### src/rtl/sdram_pkg.sv
// Shared types and constants for the SDRAM request front-end.
//   sdram_req_t : one queued request {write, address[24:0], data[15:0]}
//   state_t     : issue FSM states. VERIFY_* states exist only when
//                 SDRAM_WRITE_VERIFY_EN is defined.
//   BANK/ROW/COL_MSB/LSB : field positions inside the 25-bit address.
package sdram_pkg;

  localparam int ADDR_W   = 25;
  localparam int DATA_W   = 16;

  localparam int BANK_MSB = 24;
  localparam int BANK_LSB = 23;
  localparam int ROW_MSB  = 22;
  localparam int ROW_LSB  = 10;
  localparam int COL_MSB  = 9;
  localparam int COL_LSB  = 0;

  typedef struct packed {
    logic              write;
    logic [ADDR_W-1:0] address;
    logic [DATA_W-1:0] data;
  } sdram_req_t;

  typedef enum logic [2:0] {
    ST_IDLE,
    ST_ISSUE,
    ST_WAIT_ACCEPT,
    ST_WAIT_READ,
    ST_WAIT_WRITE
`ifdef SDRAM_WRITE_VERIFY_EN
    ,
    ST_VERIFY_ISSUE,
    ST_VERIFY_WAIT
`endif
  } state_t;

endpackage

### src/rtl/sdram_req_fifo.sv
// Synchronous FIFO of sdram_req_t entries.
//   clk, rst : clock, asynchronous active-high reset
//   push     : write wdata (ignored while full)
//   pop      : drop the head entry (ignored while empty)
//   rdata    : current head entry (combinational read)
//   count    : occupancy, 0..DEPTH
//   full     : count == DEPTH
//   empty    : count == 0
// DEPTH must be a power of two so the pointers wrap naturally.
module sdram_req_fifo
  import sdram_pkg::*;
#(
  parameter int unsigned DEPTH = 4
) (
  input  logic                   clk,
  input  logic                   rst,
  input  logic                   push,
  input  logic                   pop,
  input  sdram_req_t             wdata,
  output sdram_req_t             rdata,
  output logic [$clog2(DEPTH):0] count,
  output logic                   full,
  output logic                   empty
);

  localparam int unsigned PW = $clog2(DEPTH);

  sdram_req_t    mem [DEPTH];
  logic [PW-1:0] wr_ptr;
  logic [PW-1:0] rd_ptr;
  logic          wr_en;
  logic          rd_en;

  assign full  = (count == (PW+1)'(DEPTH));
  assign empty = (count == '0);
  assign wr_en = push && !full;
  assign rd_en = pop && !empty;
  assign rdata = mem[rd_ptr];

  always_ff @(posedge clk or posedge rst) begin
    if (rst) begin
      wr_ptr <= '0;
      rd_ptr <= '0;
      count  <= '0;
    end else begin
      if (wr_en) wr_ptr <= wr_ptr + 1'b1;
      if (rd_en) rd_ptr <= rd_ptr + 1'b1;
      case ({wr_en, rd_en})
        2'b10:   count <= count + 1'b1;
        2'b01:   count <= count - 1'b1;
        default: count <= count;
      endcase
    end
  end

  always_ff @(posedge clk) begin
    if (wr_en) mem[wr_ptr] <= wdata;
  end

endmodule

### src/rtl/sdram_request_queue.sv
// Buffered request front-end for the Max10 SDRAM controller.
// Client requests enter a FIFO via req_valid/req_ready and are issued one
// at a time on the controller's inputValid/isBusy/recievedCommand/outputValid
// interface; read data returns on a registered rsp_* port.
//   activeClock, reset        : controller clock, async active-high reset
//   req_valid/ready/write/address/data : client request handshake
//   rsp_valid/data/address    : one-cycle read response, data held
//   sdram_address/inputData/isWriting/inputValid : to controller
//   sdram_outputData/outputValid/isBusy/recievedCommand : from controller
//   queue_count               : FIFO occupancy
//   verify_error              : sticky write-verify mismatch
// Optional: define SDRAM_WRITE_VERIFY_EN to read back every write and
// compare; otherwise verify_error is tied low.
// A request not accepted is re-issued after ACCEPT_TIMEOUT cycles in
// WAIT_ACCEPT, so inputValid pulses are ACCEPT_TIMEOUT+1 cycles apart.
module sdram_request_queue
  import sdram_pkg::*;
#(
  parameter int unsigned QUEUE_DEPTH    = 4,
  parameter int unsigned ACCEPT_TIMEOUT = 8
) (
  input  logic                         activeClock,
  input  logic                         reset,
  input  logic                         req_valid,
  output logic                         req_ready,
  input  logic                         req_write,
  input  logic [24:0]                  req_address,
  input  logic [15:0]                  req_data,
  output logic                         rsp_valid,
  output logic [15:0]                  rsp_data,
  output logic [24:0]                  rsp_address,
  output logic [24:0]                  sdram_address,
  output logic [15:0]                  sdram_inputData,
  output logic                         sdram_isWriting,
  output logic                         sdram_inputValid,
  input  logic [15:0]                  sdram_outputData,
  input  logic                         sdram_outputValid,
  input  logic                         sdram_isBusy,
  input  logic                         sdram_recievedCommand,
  output logic [$clog2(QUEUE_DEPTH):0] queue_count,
  output logic                         verify_error
);

  localparam int unsigned TIMER_W = $clog2(ACCEPT_TIMEOUT + 1);
  localparam logic [TIMER_W-1:0] TIMEOUT_LAST = TIMER_W'(ACCEPT_TIMEOUT - 1);

  state_t             state;
  logic [TIMER_W-1:0] timer;
  sdram_req_t         enq;
  sdram_req_t         head;
  logic               fifo_full;
  logic               fifo_empty;
  logic               push;
  logic               pop;

  assign enq       = '{write: req_write, address: req_address, data: req_data};
  assign req_ready = !fifo_full;
  assign push      = req_valid && !fifo_full;
  assign pop       = (state == ST_IDLE) && !fifo_empty && !sdram_isBusy;

  sdram_req_fifo #(
    .DEPTH (QUEUE_DEPTH)
  ) u_fifo (
    .clk   (activeClock),
    .rst   (reset),
    .push  (push),
    .pop   (pop),
    .wdata (enq),
    .rdata (head),
    .count (queue_count),
    .full  (fifo_full),
    .empty (fifo_empty)
  );

`ifdef SDRAM_WRITE_VERIFY_EN
  logic verify_accepted;
`else
  assign verify_error = 1'b0;
`endif

  always_ff @(posedge activeClock or posedge reset) begin
    if (reset) begin
      state            <= ST_IDLE;
      timer            <= '0;
      sdram_address    <= '0;
      sdram_inputData  <= '0;
      sdram_isWriting  <= 1'b0;
      sdram_inputValid <= 1'b0;
      rsp_valid        <= 1'b0;
      rsp_data         <= '0;
      rsp_address      <= '0;
`ifdef SDRAM_WRITE_VERIFY_EN
      verify_accepted  <= 1'b0;
      verify_error     <= 1'b0;
`endif
    end else begin
      sdram_inputValid <= 1'b0;
      rsp_valid        <= 1'b0;
      case (state)
        ST_IDLE: begin
          if (pop) begin
            sdram_address   <= head.address;
            sdram_inputData <= head.data;
            sdram_isWriting <= head.write;
            state           <= ST_ISSUE;
          end
        end
        ST_ISSUE: begin
          sdram_inputValid <= 1'b1;
          timer            <= '0;
          state            <= ST_WAIT_ACCEPT;
        end
        ST_WAIT_ACCEPT: begin
          if (sdram_recievedCommand) begin
            state <= sdram_isWriting ? ST_WAIT_WRITE : ST_WAIT_READ;
          end else if (timer == TIMEOUT_LAST) begin
            state <= ST_ISSUE;
          end else begin
            timer <= timer + 1'b1;
          end
        end
        ST_WAIT_READ: begin
          if (sdram_outputValid) begin
            rsp_data    <= sdram_outputData;
            rsp_address <= sdram_address;
            rsp_valid   <= 1'b1;
            state       <= ST_IDLE;
          end
        end
        ST_WAIT_WRITE: begin
          if (!sdram_isBusy) begin
`ifdef SDRAM_WRITE_VERIFY_EN
            state <= ST_VERIFY_ISSUE;
`else
            state <= ST_IDLE;
`endif
          end
        end
`ifdef SDRAM_WRITE_VERIFY_EN
        // Read-back reuses the held address and write data; only the
        // direction flips so the comparison has its reference on hand.
        ST_VERIFY_ISSUE: begin
          sdram_isWriting  <= 1'b0;
          sdram_inputValid <= 1'b1;
          timer            <= '0;
          verify_accepted  <= 1'b0;
          state            <= ST_VERIFY_WAIT;
        end
        // Acceptance and read return share one state: until accepted the
        // timeout rule applies, afterwards wait for the returned data.
        ST_VERIFY_WAIT: begin
          if (verify_accepted) begin
            if (sdram_outputValid) begin
              if (sdram_outputData != sdram_inputData) verify_error <= 1'b1;
              state <= ST_IDLE;
            end
          end else if (sdram_recievedCommand) begin
            verify_accepted <= 1'b1;
          end else if (timer == TIMEOUT_LAST) begin
            state <= ST_VERIFY_ISSUE;
          end else begin
            timer <= timer + 1'b1;
          end
        end
`endif
        default: state <= ST_IDLE;
      endcase
    end
  end

endmodule

### config.mk
export PLATFORM = ihp-sg13g2
export DESIGN_NAME = sdram_request_queue
export DESIGN_NICKNAME = d
export VERILOG_FILES = /design/src/rtl/sdram_pkg.sv /design/src/rtl/sdram_req_fifo.sv /design/src/rtl/sdram_request_queue.sv
export SDC_FILE = /design/constraint.sdc
export NUM_CORES = 1
export LEC_CHECK = 0
export ABC_AREA = 1
export BUFFER_PORTS_ARGS = -buffer_cell sg13g2_buf_2
export CORE_ASPECT_RATIO = 1.2
export CORE_MARGIN = 17
export CORE_UTILIZATION = 58
export DETAILED_ROUTE_END_ITERATION = 7
export MAX_ROUTING_LAYER = Metal4
export PLACE_DENSITY = 0.81
export REMOVE_ABC_BUFFERS = 1
export SYNTH_ARGS = -nofsm -noshare
export SYNTH_HDL_FRONTEND = slang
export SYNTH_HIERARCHICAL = 1
export SYNTH_SLANG_ARGS = --single-unit
### constraint.sdc
create_clock -name activeClock -period 2.6 [get_ports activeClock]
set_clock_uncertainty 0.2 [all_clocks]
set_input_delay 0.26 -clock activeClock [delete_from_list [all_inputs] [get_ports activeClock]]
set_output_delay 0.26 -clock activeClock [all_outputs]
set_load 0.03 [all_outputs]
Word level (Yosys, flattened, before mapping)
Memories as Yosys holds them, arrays and structs flattened. A register that Yosys moved wholly into a read port is not among the register bits.
Index checks and enable logic that the tools add are counted.
Widths: inputs -> output; s select.
{ "word_totals": {"reg_bits": 57, "ram_bits": 168, "in_bits": 64, "wordCells": 61, "n_memories": 1} }
{ "mem_list": {"columns": ["memory", "depth", "width", "read_ports", "rd_ports_with_merged_regs", "wr", "line", "rtl"], "rows": [
  ["u_fifo.mem", 4, 42, 1, 1, 1, "sdram_req_fifo.sv:28", "sdram_req_t mem [DEPTH];"]
]} }
{ "classes": {"add_sub_neg": 5, "eq_ne": 14, "n_mux": 16, "reduce_logical": 16} }
{ "ops": {"columns": ["op", "count"], "rows": [
  ["$mux 3", 6],
  ["$pmux 3 s5", 1],
  ["$mux 4", 2],
  ["$ne 2x2->1 const B", 4],
  ["$pmux 4 s2", 1],
  ["$eq 3x2->1 const B", 2],
  ["$eq 3x3->1 const B", 2],
  ["$logic_not 3->1", 2],
  ["$pmux 3 s2", 1],
  ["$logic_and 1x1->1", 5],
  ["$mux 1", 5],
  ["$add 2x1->2 const B", 2],
  ["$add 4x1->4 const B", 1],
  ["$eq 4x3->1 const B", 1],
  ["$reduce_and 2->1", 2],
  ["$reduce_and 4->1", 1],
  ["$reduce_bool 2->1", 2],
  ["$add 3x1->3 const B", 1],
  ["$eq 3x1->1 const B", 1],
  ["$logic_not 1->1", 3],
  ["$ne 3x3->1 const B", 1],
  ["$reduce_and 3->1", 1],
  ["$sub 3x1->3 const B", 1],
  ["$eq 2x1->1 const B", 1],
  ["other kinds (2)", 2]
]} }

Depth between registers and ports, before layout
Gate-level depths: netlist of run 1.
{ "logic_depth": {"word_depth": 7, "depth_mapped": 14, "depth_no_buf": 12} }

Modules after synthesis
Netlist of run 1, hierarchy kept.
{ "modules_own_cells": {"columns": ["mod", "n_inst", "cells_per_inst", "area_each_um2"], "rows": [
  ["sdram_req_fifo", 1, 873, 15206.7],
  ["sdram_request_queue", 1, 333, 6811.3]
]} }

Worst setup path before layout of run 1
No wires, ideal clock.
{ "synth_path": {"path_kind": "register to register", "startpoint": "register u_fifo.count[0]", "endpoint": "register u_fifo.count[0]", "setup_ns": 0.129, "arrival_time_ns": 1.264, "required_time_ns": 2.271, "slack_ns": 1.007, "stages_incl_launch_ff": 13, "n_path_buf": 2, "cell_sequence": "dfrbpq_1 -> nor2_2 -> nand2_1 -> inv_1 -> inv_1 -> nand2_1 -> nor2_2 -> buf_8 -> buf_8 -> nand2_1 -> nand2_1 -> and2_1 -> xnor2_1"} }
{ "synth_via": {"elab_chain_cells": 7} }
{ "synth_lines": {"columns": ["element", "line", "rtl"], "rows": [
  ["start, declared", "sdram_req_fifo.sv:21", "output logic [$clog2(DEPTH):0] count,"],
  ["start signal, assigned", "sdram_req_fifo.sv:49", "2'b10: count <= count + 1'b1;"],
  ["start signal, assigned", "sdram_req_fifo.sv:50", "2'b01: count <= count - 1'b1;"],
  ["start signal, assigned", "sdram_req_fifo.sv:51", "default: count <= count;"],
  ["$logic_not 3->1 *", "sdram_req_fifo.sv:35", "assign empty = (count == '0);"],
  ["via fifo_empty", "sdram_request_queue.sv:52", "logic fifo_empty;"],
  ["$logic_not 1->1 *", "sdram_request_queue.sv:59", "assign pop = (state == ST_IDLE) && !fifo_empty && !sdram_isBusy;"],
  ["$logic_and 1x1->1 * (2 in a row)", "sdram_request_queue.sv:59", null],
  ["via pop", "sdram_request_queue.sv:54", "logic pop;"],
  ["$logic_and 1x1->1 *", "sdram_req_fifo.sv:37", "assign rd_en = pop && !empty;"],
  ["$eq 2x1->1 / $eq 2x2->1 (equally long branches)", "sdram_req_fifo.sv:48", "case ({wr_en, rd_en})"],
  ["$pmux 3 s2 / $reduce_bool 2->1 (equally long branches)", null, null]
]} }
Mark *: on every way through the listed nets, which the timed path passes. The rest lies on a longest branch.
A chain may end at the register's enable or synchronous reset.

Worst setup path after layout of run 1
{ "layout_path": {"startpoint": "register u_fifo.count[0]", "endpoint": "memory u_fifo/mem[2][0] in the netlist's numbering"} }
{ "layout_via": {"elab_chain_cells": 6} }
{ "layout_lines": {"columns": ["element", "line", "rtl"], "rows": [
  ["$eq 3x3->1", "sdram_req_fifo.sv:34", "assign full = (count == (PW+1)'(DEPTH));"],
  ["via fifo_full", "sdram_request_queue.sv:51", "logic fifo_full;"],
  ["$logic_not 1->1", "sdram_request_queue.sv:58", "assign push = req_valid && !fifo_full;"],
  ["$logic_and 1x1->1", "sdram_request_queue.sv:58", null],
  ["via push", "sdram_request_queue.sv:53", "logic push;"],
  ["$logic_and 1x1->1", "sdram_req_fifo.sv:36", "assign wr_en = push && !full;"],
  ["$mux 1", "sdram_req_fifo.sv:57", "if (wr_en) mem[wr_ptr] <= wdata;"],
  ["$mux 1 (not written as such)", "sdram_req_fifo.sv:57", null],
  ["end, declared", "sdram_req_fifo.sv:28", null]
]} }
The timed path passes the listed nets, and every way through them passes these cells.

==> reports/results.ini, run 1 <==
[timing]
fmax_mhz=511
hold_viol=0
slew-limit-headroom_pct=82.1
layout_min_cycle_time_ns=1.96
fin_crit_sh_pct=75.3
finalMaxSlewViolations=0
setup_viol=0
drv_fanout=0
rsz0062_at_grt=false
worstMarginPinSlew_ns=0.448

[clocking]
clock_latency_ns=0.30
clk_pin_slew_ns=0.03
cts_resized=0
h-tree-depth=3
cts_tree=done
cts_buffer_depth=3
cts_setup_buffers=0
clock-sinks=267
cts_root_buf=buf_8
cts_buffers=43

[global_route]
grt_util_all_layers_pct=14.3
antenna_found_initial=0
grt_pass1_wl_mm=64.8
grt_pass1_vias=9649
grt_max_degree=9
grt_overflow_total=0

[power]
vdd_drop_max_mv=8.30
power.total_mw=17.0
powerDensity_nw_per_um2=639
p_leak_nw=845

[route]
drt_first_pass_iters=4
wire_per_inst_um=24.9
vias_per_cell=5.72
wl_metal4_mm=1.37
wirelength_mm=41.4
dr.max_layer_used=Metal4
via_count=9501
ant_nets=0
drt_iter0_drc=545
metal2_length_mm=23.0
dr_wl_metal3_mm=17.0
drcViolationCount=0

[cells_and_area]
multiInputGateArea_um2=6880
design_area_um2=26700
antennaDiodeCount=0
utilization_pct=72.5
drive_gt1_share_pct=15.6
areaGrowthSynthToFinish_pct=21.2
fin_nets=1721
fill_cells=1528
seq_area_um2=13100
finalNonFillerCells=1662

[synthesis]
ys_warn_count=4
synth_area_um2=22000
synth.avg_cell_area_um2=18.3
synth_area_leaders=dfrbpq_1 59%, nand2_1 8.9%, o21ai_1 8.0%
yosysTopAreaCellShare_pct=59.4
synth_cells=1206
synth-seq-cells=267
synth.largest_area_cell=dfrbpq_1
synth_cell_types=25
ys_seq_area_share_pct=59.4

[floorplan]
die_h_um=247
core-area_um2=36800
die_x_um=212
row_count=55
start_util_pct=59.8
tapCellCount=0
num_io_pins=154
die-area_um2=52400

[setup_path]
r2r_setup_slack_ns=0.64
crit_path_max_fanout=8
crit_buf_inv=4
worst_ep_arrival_time_ns=1.93
critical_path.top_delay_family=simple AND/OR/NAND/NOR gates
start_kind=flop
r2r_start=u_fifo/count[0]
reg2reg_to=u_fifo/mem[2][0]
cp_slowest_stage_delay_ns=0.40
crit_path_top_delay_cell=nand3_1
cp.required_ns=2.57
path_cells=nor2_2 -> nand2_2 -> inv_1 -> nor2b_1 -> inv_1 -> a21oi_2 -> nand3_1 -> buf_1 -> buf_1 -> o21ai_1
worstSetupPathType=flop to flop
end_kind=flop
reg2reg_depth=10

[placement]
hpwl_mm=30.7
port_buffers=152
dp_cells=1579
place_area_um2=24100
gp_congestion=0.605

[hold_path]
min_path_cells=3
hp-start=req_data[4]
hold_path.class=primary input to flop
hold_end=u_fifo/mem[0][4]

[flow_run]
drv_cap=0

[run_status]
outcome=complete, no violations

[per-stage QoR]
stage          worst slack (ns)  setup TNS, ns  hold WS [ns]
2_1_floorplan            -0.382         -34.80        0.0604
3_3_place_gp              0.772              0        0.0768
3_5_place_dp              0.668              0        0.0812
4_1_cts                   0.649              0      0.000212
5_1_grt                   0.457              0      0.000955
6_report                  0.642              0        0.0165
[worst max-delay path by stage]
stage / slack [ns] / end / cells past startpoint / start
floorplan: -0.38 / u_fifo/mem[0][0] / 8 / u_fifo/count[0]
global route: 0.46 / u_fifo/mem[2][6] / 10 / u_fifo/count[0]
global placement: 0.77 / u_fifo/mem[2][5] / 10 / u_fifo/count[0]
finish: 0.64 / u_fifo/mem[2][0] / 10 / u_fifo/count[0]
CTS: 0.65 / u_fifo/mem[2][0] / 10 / u_fifo/count[0]
detailed placement: 0.67 / u_fifo/mem[2][0] / 10 / u_fifo/count[0]
[placed cells by master, fill, tap and decap left out]
| cell type | Yosys | routed |
|---|---|---|
| nor3_1 | 3 | 3 |
| a21oi_1 | 112 | 112 |
| mux2_1 | 34 | 34 |
| and2_1 | 1 | 1 |
| nand4_1 | 1 | 1 |
| inv_2 | 1 | 1 |
| inv_1 | 91 | 91 |
| nor2_2 | 4 | 4 |
| tiehi | 1 | 168 |
| nand3_1 | 11 | 11 |
| o21ai_1 | 194 | 194 |
| nand2_2 | 45 | 45 |
| a21oi_2 | 1 | 1 |
| tielo | 1 | 1 |
| dfrbpq_1 | 267 | 267 |
| buf_2 | 22 | 158 |
| buf_8 | 20 | 9 |
| nor2_1 | 34 | 34 |
| dlygate4sd3_1 | 0 | 33 |
| xnor2_1 | 6 | 6 |
| nand2_1 | 270 | 270 |
| nor2b_1 | 5 | 5 |
| buf_16 | 14 | 41 |
| buf_1 | 20 | 130 |
| a22oi_1 | 42 | 42 |
[tightest hold or removal path, cell delays in order]
cell and delay [ns]:
buf_2 0.06, inv_1 0.08, o21ai_1 0.08
[power by group]
part | switching (mW) | internal, mW
clock network | 1.22 | 2.53
logic | 2.82 | 1.62
registers | 0.689 | 8.16
total | 4.73 | 12.3
[per-layer routing]
layer | up-vias | global-route usage [%]
Metal1 | 4933 | -
Metal2 | 4350 | 27.7
Metal3 | 218 | 14.7
Metal4 | 0 | 0.242
Metal5 | - | -
[state kept, by name, summed over array words and instances (netlist names)]
signal and cells:
rsp_data 16, u_fifo/mem 168, state 3, rsp_address 25, u_fifo/rd_ptr 2, sdram_isWriting 1
u_fifo/wr_ptr 2, rsp_valid 1, sdram_inputValid 1, timer 4, sdram_inputData 16, u_fifo/count 3
sdram_address 25
[kinds of logic after synthesis]
kind of cell / after synthesis / synth area share, %
flops: 267 / 59.4
mux: 34 / 2.80
other cells: 2 / 0.0659
compound gates: 349 / 14.7
xor+xnor: 6 / 0.396
simple gates: 374 / 13.3
buf+inv: 174 / 9.27
[cells in the mapped netlist (all sizes together)]
master and instances:
tiehi 1, xnor2 6, nand3 11, nor2b 5
nand4 1, nor2 38, tielo 1, o21ai 194
nor3 3, dfrbpq 267, inv 92, a22oi 42
and2 1, mux2 34, buf 82, nand2 315
a21oi 113
[final cells by class]
cell class / instances / area share, %
multi-input combinational: 763 / 25.8
tie: 169 / 4.60
inverter: 92 / 1.88
clock buffer: 50 / 7.77
timing repair buffer: 321 / 10.9
sequential: 267 / 49.0
[what timing repair did]
action	4_1_cts	5_1_grt
setup endpoints to repair	0	0
endpoints found under the hold margin	40	3
hold buffers	30	3
Power figures use the tool's default switching activity.
==> run 2, diff against run 1 <==
- ABC_AREA: 1 -> 0
- CORE_UTILIZATION: 58 -> 52
- PLACE_DENSITY: 0.81 -> 0.77
- clock period: 2.6 -> 1.8 ns (I/O delays scaled with it)
==> reports/results.ini, run 2 <==
[run_status]
outcome=complete, no violations

[cells_and_area]
finalNonFillerCells=1154  ; -31%
final_cell_mix=267 x dfrbpq_1, 248 x mux2_1, 185 x buf_2
utilization_pct=65.9  ; -6.6 points
drive_gt1_share_pct=22.4  ; +6.9 points
fin_nets=1213  ; -30%
antennaDiodeCount=0  ; unchanged
largest_reg_flops=168  ; unchanged
design_area_um2=26500  ; -0.52%
areaGrowthSynthToFinish_pct=25.0
largestRegisters=u_fifo/mem x168, rsp_address x25, sdram_address x25
final_common_cell=dfrbpq_1
regMostFlops=u_fifo/mem

[synthesis]
synth_xor_area_share_pct=0.274  ; -0.12 points
yosysTopAreaCellShare_pct=61.6  ; +2.2 points
ys_warn_count=4  ; unchanged
synth_area_leaders=dfrbpq_1 62%, mux2_1 21%, mux4_1 7.5%
synth_cell_types=32  ; +28%
yosys.area_share.simple_pct=2.35  ; -11 points
synth-seq-cells=267  ; unchanged
synth.largest_area_cell=dfrbpq_1
post-synth-top-count-cell=dfrbpq_1
synth_cells=689  ; -43%
synth_area_um2=21200  ; -3.6%
synth.avg_cell_area_um2=30.8  ; +69%
synth_compound_area_share_pct=0.846  ; -14 points
synth_commonest_cells=267 x dfrbpq_1, 248 x mux2_1, 42 x mux4_1, 18 x buf_8, 13 x buf_16
synth_comb_area_leader=multiplexers
ys_seq_area_share_pct=61.6  ; +2.2 points
synthFlopType=dfrbpq_1
synthMuxAreaShare_pct=29.3  ; +26 points

[setup_path]
crit_path_end=u_fifo/mem[3][27]
start_kind=flop
critical_path.top_delay_family=simple AND/OR/NAND/NOR gates
path_depth=6  ; -4
reg2reg_to=u_fifo/mem[3][27]
cp_slowest_stage_delay_ns=0.29  ; -0.11 ns
r2r_start=u_fifo/count[2]
end_kind=flop
crit_buf_inv=2  ; -2
worstSetupPathType=flop to flop
crit_top_cell=buf_1
cp.required_ns=1.78  ; -0.79 ns
r2r_setup_slack_ns=0.11  ; -0.53 ns
reg2reg_depth=6  ; -4
worst_ep_arrival_time_ns=1.67  ; -0.26 ns
path_cells=nand2b_2 -> nor2_2 -> buf_1 -> or3_1 -> buf_1 -> mux2_1
crit_path_max_fanout=8  ; unchanged
crit_path_top_delay_cell=or3_1
startpoint=u_fifo/count[2]

[clocking]
holdBufCountCts=62  ; +110%
clock_latency_ns=0.31  ; about the same
cts_tree=done
clk_pin_slew_ns=0.03  ; about the same
cts_buffers=43  ; unchanged
clock-sinks=267  ; unchanged
cts_resized=0  ; unchanged
h-tree-depth=3  ; unchanged
cts_root_buf=buf_8
cts_buffer_depth=3  ; unchanged
cts_setup_buffers=0  ; unchanged

[timing]
slew-limit-headroom_pct=89.0  ; +6.9 points
rsz0062_at_grt=false
fin_crit_sh_pct=93.8  ; +18 points
finalMaxSlewViolations=0  ; unchanged
fmax_mhz=592  ; +16%
drv_fanout=0  ; unchanged
layout_min_cycle_time_ns=1.69  ; -0.270 ns
fin_hold_ws_ns=0.0189  ; +0.00244 ns
setup_viol=0  ; unchanged
worstMarginPinSlew_ns=0.276  ; -0.172 ns
hold_viol=0  ; unchanged

[floorplan]
core-area_um2=40300  ; +9.5%
die_x_um=218  ; +3.1%
start_util_pct=52.7  ; -7.1 points
tapCellCount=0  ; unchanged
die_h_um=255  ; +3.2%
die-area_um2=55800  ; +6.4%
num_io_pins=154  ; unchanged
row_count=58  ; +5.5%

[global_route]
grt_overflow_total=0  ; unchanged
grt_pass1_vias=7483  ; -22%
antenna_found_initial=0  ; unchanged
grt_max_degree=9  ; unchanged
grt_pass1_wl_mm=54.3  ; -16%
grt_util_all_layers_pct=11.6  ; -2.7 points

[power]
power.total_mw=25.7  ; +51%
powerDensity_nw_per_um2=969  ; +52%
p_switching_mw=5.80  ; +23%
p_clk_share_pct=21.1  ; -0.9 points
p_leak_nw=1110  ; +31%
internal-power_mw=19.9  ; +62%
p_seq_share_pct=51.6  ; -0.3 points
combPwrFrac_pct=27.3  ; +1.3 points
vdd_drop_max_mv=18.3  ; +120%
swShare_pct=22.5  ; -5.2 points

[hold_path]
hold_path.class=primary input to flop

[placement]
place_area_um2=23500  ; -2.5%
port_buffers=152  ; unchanged
gp_congestion=0.601  ; -0.78%
hpwl_mm=25.7  ; -16%
dp_cells=1042  ; -34%

[route]
drt_iter0_drc=259  ; -52%
ant_nets=0  ; unchanged
via_count=6584  ; -31%
drt_first_pass_iters=4  ; unchanged
drcViolationCount=0  ; unchanged
wirelength_mm=35.0  ; -16%
wire_per_inst_um=30.3  ; +22%
vias_per_cell=5.71  ; -0.20%

[flow_run]
drv_cap=0  ; unchanged

## run 2: tightest hold or removal path: cells and delay by family
| family | cells | cell delay [ns] |
|---|---|---|
| xor+xnor | 1 | 0.05 |
| buf+inv | 1 | 0.06 |
| simple gates | 3 | 0.20 |
## run 2: cell families after synthesis
group	Yosys count
compound gates	18
flops	267
other cells	2
buf+inv	52
mux	296
xor+xnor	4
simple gates	50
## run 2: cell type report
type                            count  area (um^2)
Tie cell                          169         1230
Inverter                            6         32.7
Clock buffer                       50         2070
Timing Repair Buffer              294         3170
Sequential cell                   267        13100
Fill cell                        1693        13800
Multi-Input combinational cell    368         6960
## run 2: worst min path at each step
stage | startpoint | end | slack (ns) | depth (start not counted)
floorplan | timer[3] | timer[3] | 0.07 | 1
global placement | timer[3] | timer[3] | 0.09 | 1
detailed placement | timer[3] | timer[3] | 0.09 | 1
CTS | req_valid | u_fifo/wr_ptr[1] | 0.003 | 5
global route | req_valid | u_fifo/wr_ptr[1] | 0.02 | 5
finish | req_valid | u_fifo/wr_ptr[1] | 0.02 | 5
## run 2: power groups by stage
stage	registers [mW]	clock network, mW	logic [mW]
6_report	13.3	5.42	7.01
5_1_grt	13.5	5.68	7.50
2_1_floorplan	14.1	0	4.46
3_3_place_gp	13.3	0	6.84
4_1_cts	13.3	5.47	7.08
3_5_place_dp	13.4	0	6.95
## run 2: metrics by stage
| stage | setup TNS, ns | setup slack, ns |
|---|---|---|
| final | 0 | 0.112 |
| after global placement | 0 | 0.136 |
| after detailed placement | 0 | 0.119 |
| after floorplan | -199.74 | -1.72 |
| after global routing | 0 | 0.0105 |
| after CTS | 0 | 0.111 |
## run 2: per-layer routing
layer / part of all wire [%] / routed length (um) / GRT usage, % / vias to the layer above
Metal1: - / - / - / 3541
Metal2: 56 / 19500 / 21.4 / 3021
Metal3: 44 / 15300 / 12.9 / 22
Metal4: 0.34 / 118 / 0 / 0
Metal5: 0 / 0 / - / -
==> run 3, diff against run 2 <==
- CORE_UTILIZATION: 52 -> 49
- PLACE_DENSITY: 0.77 -> 0.74
==> reports/results.ini, run 3 (synthesis results as in run 2) <==
[run_status]
outcome=complete, no violations

[timing]
drv_fanout=0  ; unchanged
setup_viol=0  ; unchanged
worstMarginPinSlew_ns=0.310  ; +0.0343 ns
rsz0062_at_grt=false
fmax_mhz=597  ; +0.71%
finalMaxSlewViolations=0  ; unchanged
fin_crit_sh_pct=93.1  ; -0.66 points
layout_min_cycle_time_ns=1.68  ; -0.0118 ns
fin_hold_ws_ns=0.0339  ; +0.0150 ns
slew-limit-headroom_pct=87.6  ; -1.4 points
hold_viol=0  ; unchanged

[floorplan]
core-area_um2=42300  ; +4.9%
die-area_um2=58700  ; +5.2%
num_io_pins=154  ; unchanged
die_h_um=262  ; +2.6%
start_util_pct=50.2  ; -2.5 points
row_count=59  ; +1.7%
tapCellCount=0  ; unchanged
die_x_um=224  ; +2.5%

[setup_path]
crit_top_cell=buf_2
reg2reg_to=u_fifo/mem[0][2]
worst_ep_arrival_time_ns=1.65  ; -0.02 ns
crit_path_end=u_fifo/mem[0][2]
path_cells=nand2b_2 -> nor2_2 -> nor2b_1 -> o21ai_1 -> nor3_2 -> buf_2 -> buf_2 -> mux2_1
startpoint=u_fifo/count[0]
cp.required_ns=1.78  ; about the same
start_kind=flop
r2r_start=u_fifo/count[0]
worstSetupPathType=flop to flop
cp_slowest_stage_delay_ns=0.24  ; -0.05 ns
crit_path_top_delay_cell=dfrbpq_1
reg2reg_depth=8  ; +2
r2r_setup_slack_ns=0.12  ; about the same
crit_path_max_fanout=8  ; unchanged
end_kind=flop

[clocking]
clock-sinks=267  ; unchanged
h-tree-depth=3  ; unchanged
cts_setup_buffers=0  ; unchanged
clk_pin_slew_ns=0.03  ; about the same
cts_tree=done
cts_buffers=43  ; unchanged
cts_root_buf=buf_8
clock_latency_ns=0.30  ; about the same
cts_buffer_depth=3  ; unchanged

[cells_and_area]
largestRegisters=u_fifo/mem x168, rsp_address x25, sdram_address x25
final_common_cell=dfrbpq_1
areaGrowthSynthToFinish_pct=25.1  ; about the same
final_cell_mix=267 x dfrbpq_1, 248 x mux2_1, 178 x buf_2
regMostFlops=u_fifo/mem
antennaDiodeCount=0  ; unchanged
largest_reg_flops=168  ; unchanged
drive_gt1_share_pct=21.6  ; -0.89 points
finalNonFillerCells=1160  ; +0.52%
fin_nets=1219  ; +0.49%

[placement]
port_buffers=152  ; unchanged
dp_cells=1048  ; +0.58%
gp_congestion=0.648  ; +7.9%
hpwl_mm=25.8  ; +0.27%

[route]
ant_nets=0  ; unchanged
via_count=6602  ; +0.27%
drcViolationCount=0  ; unchanged
wirelength_mm=35.7  ; +2.0%
vias_per_cell=5.69  ; -0.25%
drt_first_pass_iters=4  ; unchanged
wire_per_inst_um=30.8  ; +1.4%
drt_iter0_drc=290  ; +12%

[power]
vdd_drop_max_mv=10.3  ; -44%
power.total_mw=25.8  ; +0.36%
powerDensity_nw_per_um2=972  ; +0.30%
p_leak_nw=1220  ; +11%

[hold_path]
hp-start=req_valid
hold_path.class=primary input to flop

[global_route]
grt_pass1_wl_mm=55.6  ; +2.5%
grt_overflow_total=0  ; unchanged
antenna_found_initial=0  ; unchanged
grt_util_all_layers_pct=11.2  ; -0.35 points
grt_max_degree=9  ; unchanged
grt_pass1_vias=7469  ; -0.19%

[flow_run]
drv_cap=0  ; unchanged

run 3: cell types whose count changed in the layout (fill, tap and decap cells not counted), sizes merged:
cell / before / now
buf: 282 / 288
run 3: how the worst min path moves through the flow:
stage | to | cells past startpoint | slack, ns
final | u_fifo/wr_ptr[1] | 5 | 0.03
after global routing | u_fifo/count[1] | 2 | 0.02
after CTS | u_fifo/wr_ptr[1] | 5 | 0.0006
after detailed placement | timer[3] | 1 | 0.09
after global placement | timer[3] | 1 | 0.08
after floorplan | timer[3] | 1 | 0.07
run 3: stage by stage:
step	utilization [%]	setup WS, ns	TNS [ns]	cell area, um^2
2_1_floorplan	-	-1.72	-199.74	21300
3_3_place_gp	55.5	0.0865	0	23500
3_5_place_dp	55.5	0.0515	0	23500
4_1_cts	62.8	0.0487	0	26500
5_1_grt	62.8	0.00370	0	26600
6_report	62.8	0.124	0	26600
run 3: area by class of cell:
type,instances,area [um^2]
Fill cell,1862,15700
Inverter,6,32.7
Clock buffer,50,2070
Timing Repair Buffer,300,3190
Tie cell,169,1230
Multi-Input combinational cell,368,6960
Sequential cell,267,13100
run 3: worst max-delay path: cells and delay by family (launching register included):
family / cells / cell delay [ns]
AOI/OAI and AO/OA: 1 / 0.14
buffers and inverters: 2 / 0.37
DFF: 1 / 0.24
muxes: 1 / 0.19
and+or+nand+nor: 4 / 0.39
run 3: routing by layer:
layer | routed length (um) | GRT usage (%) | vias to the layer above | part of all wire [%]
Metal2 | 20300 | 21.0 | 3002 | 57
Metal4 | 271 | 0 | 0 | 0.76
Metal5 | 0 | - | - | 0
Metal1 | - | - | 3570 | -
Metal3 | 15100 | 12.3 | 30 | 42
run 3: what timing repair did:
action / CTS / global route
hold endpoints to repair: 188 / 0
endpoints found under the setup margin: 0 / 24
hold buffers: 62 / 0
resized for setup: 0 / 4
run 3: where the power goes:
| group | switching (mW) | internal, mW | total, mW |
|---|---|---|---|
| registers | 1.15 | 12.1 | 13.3 |
| clock network | 1.76 | 3.66 | 5.42 |
| logic | 2.97 | 4.12 | 7.09 |
| total | 5.88 | 19.9 | 25.8 |
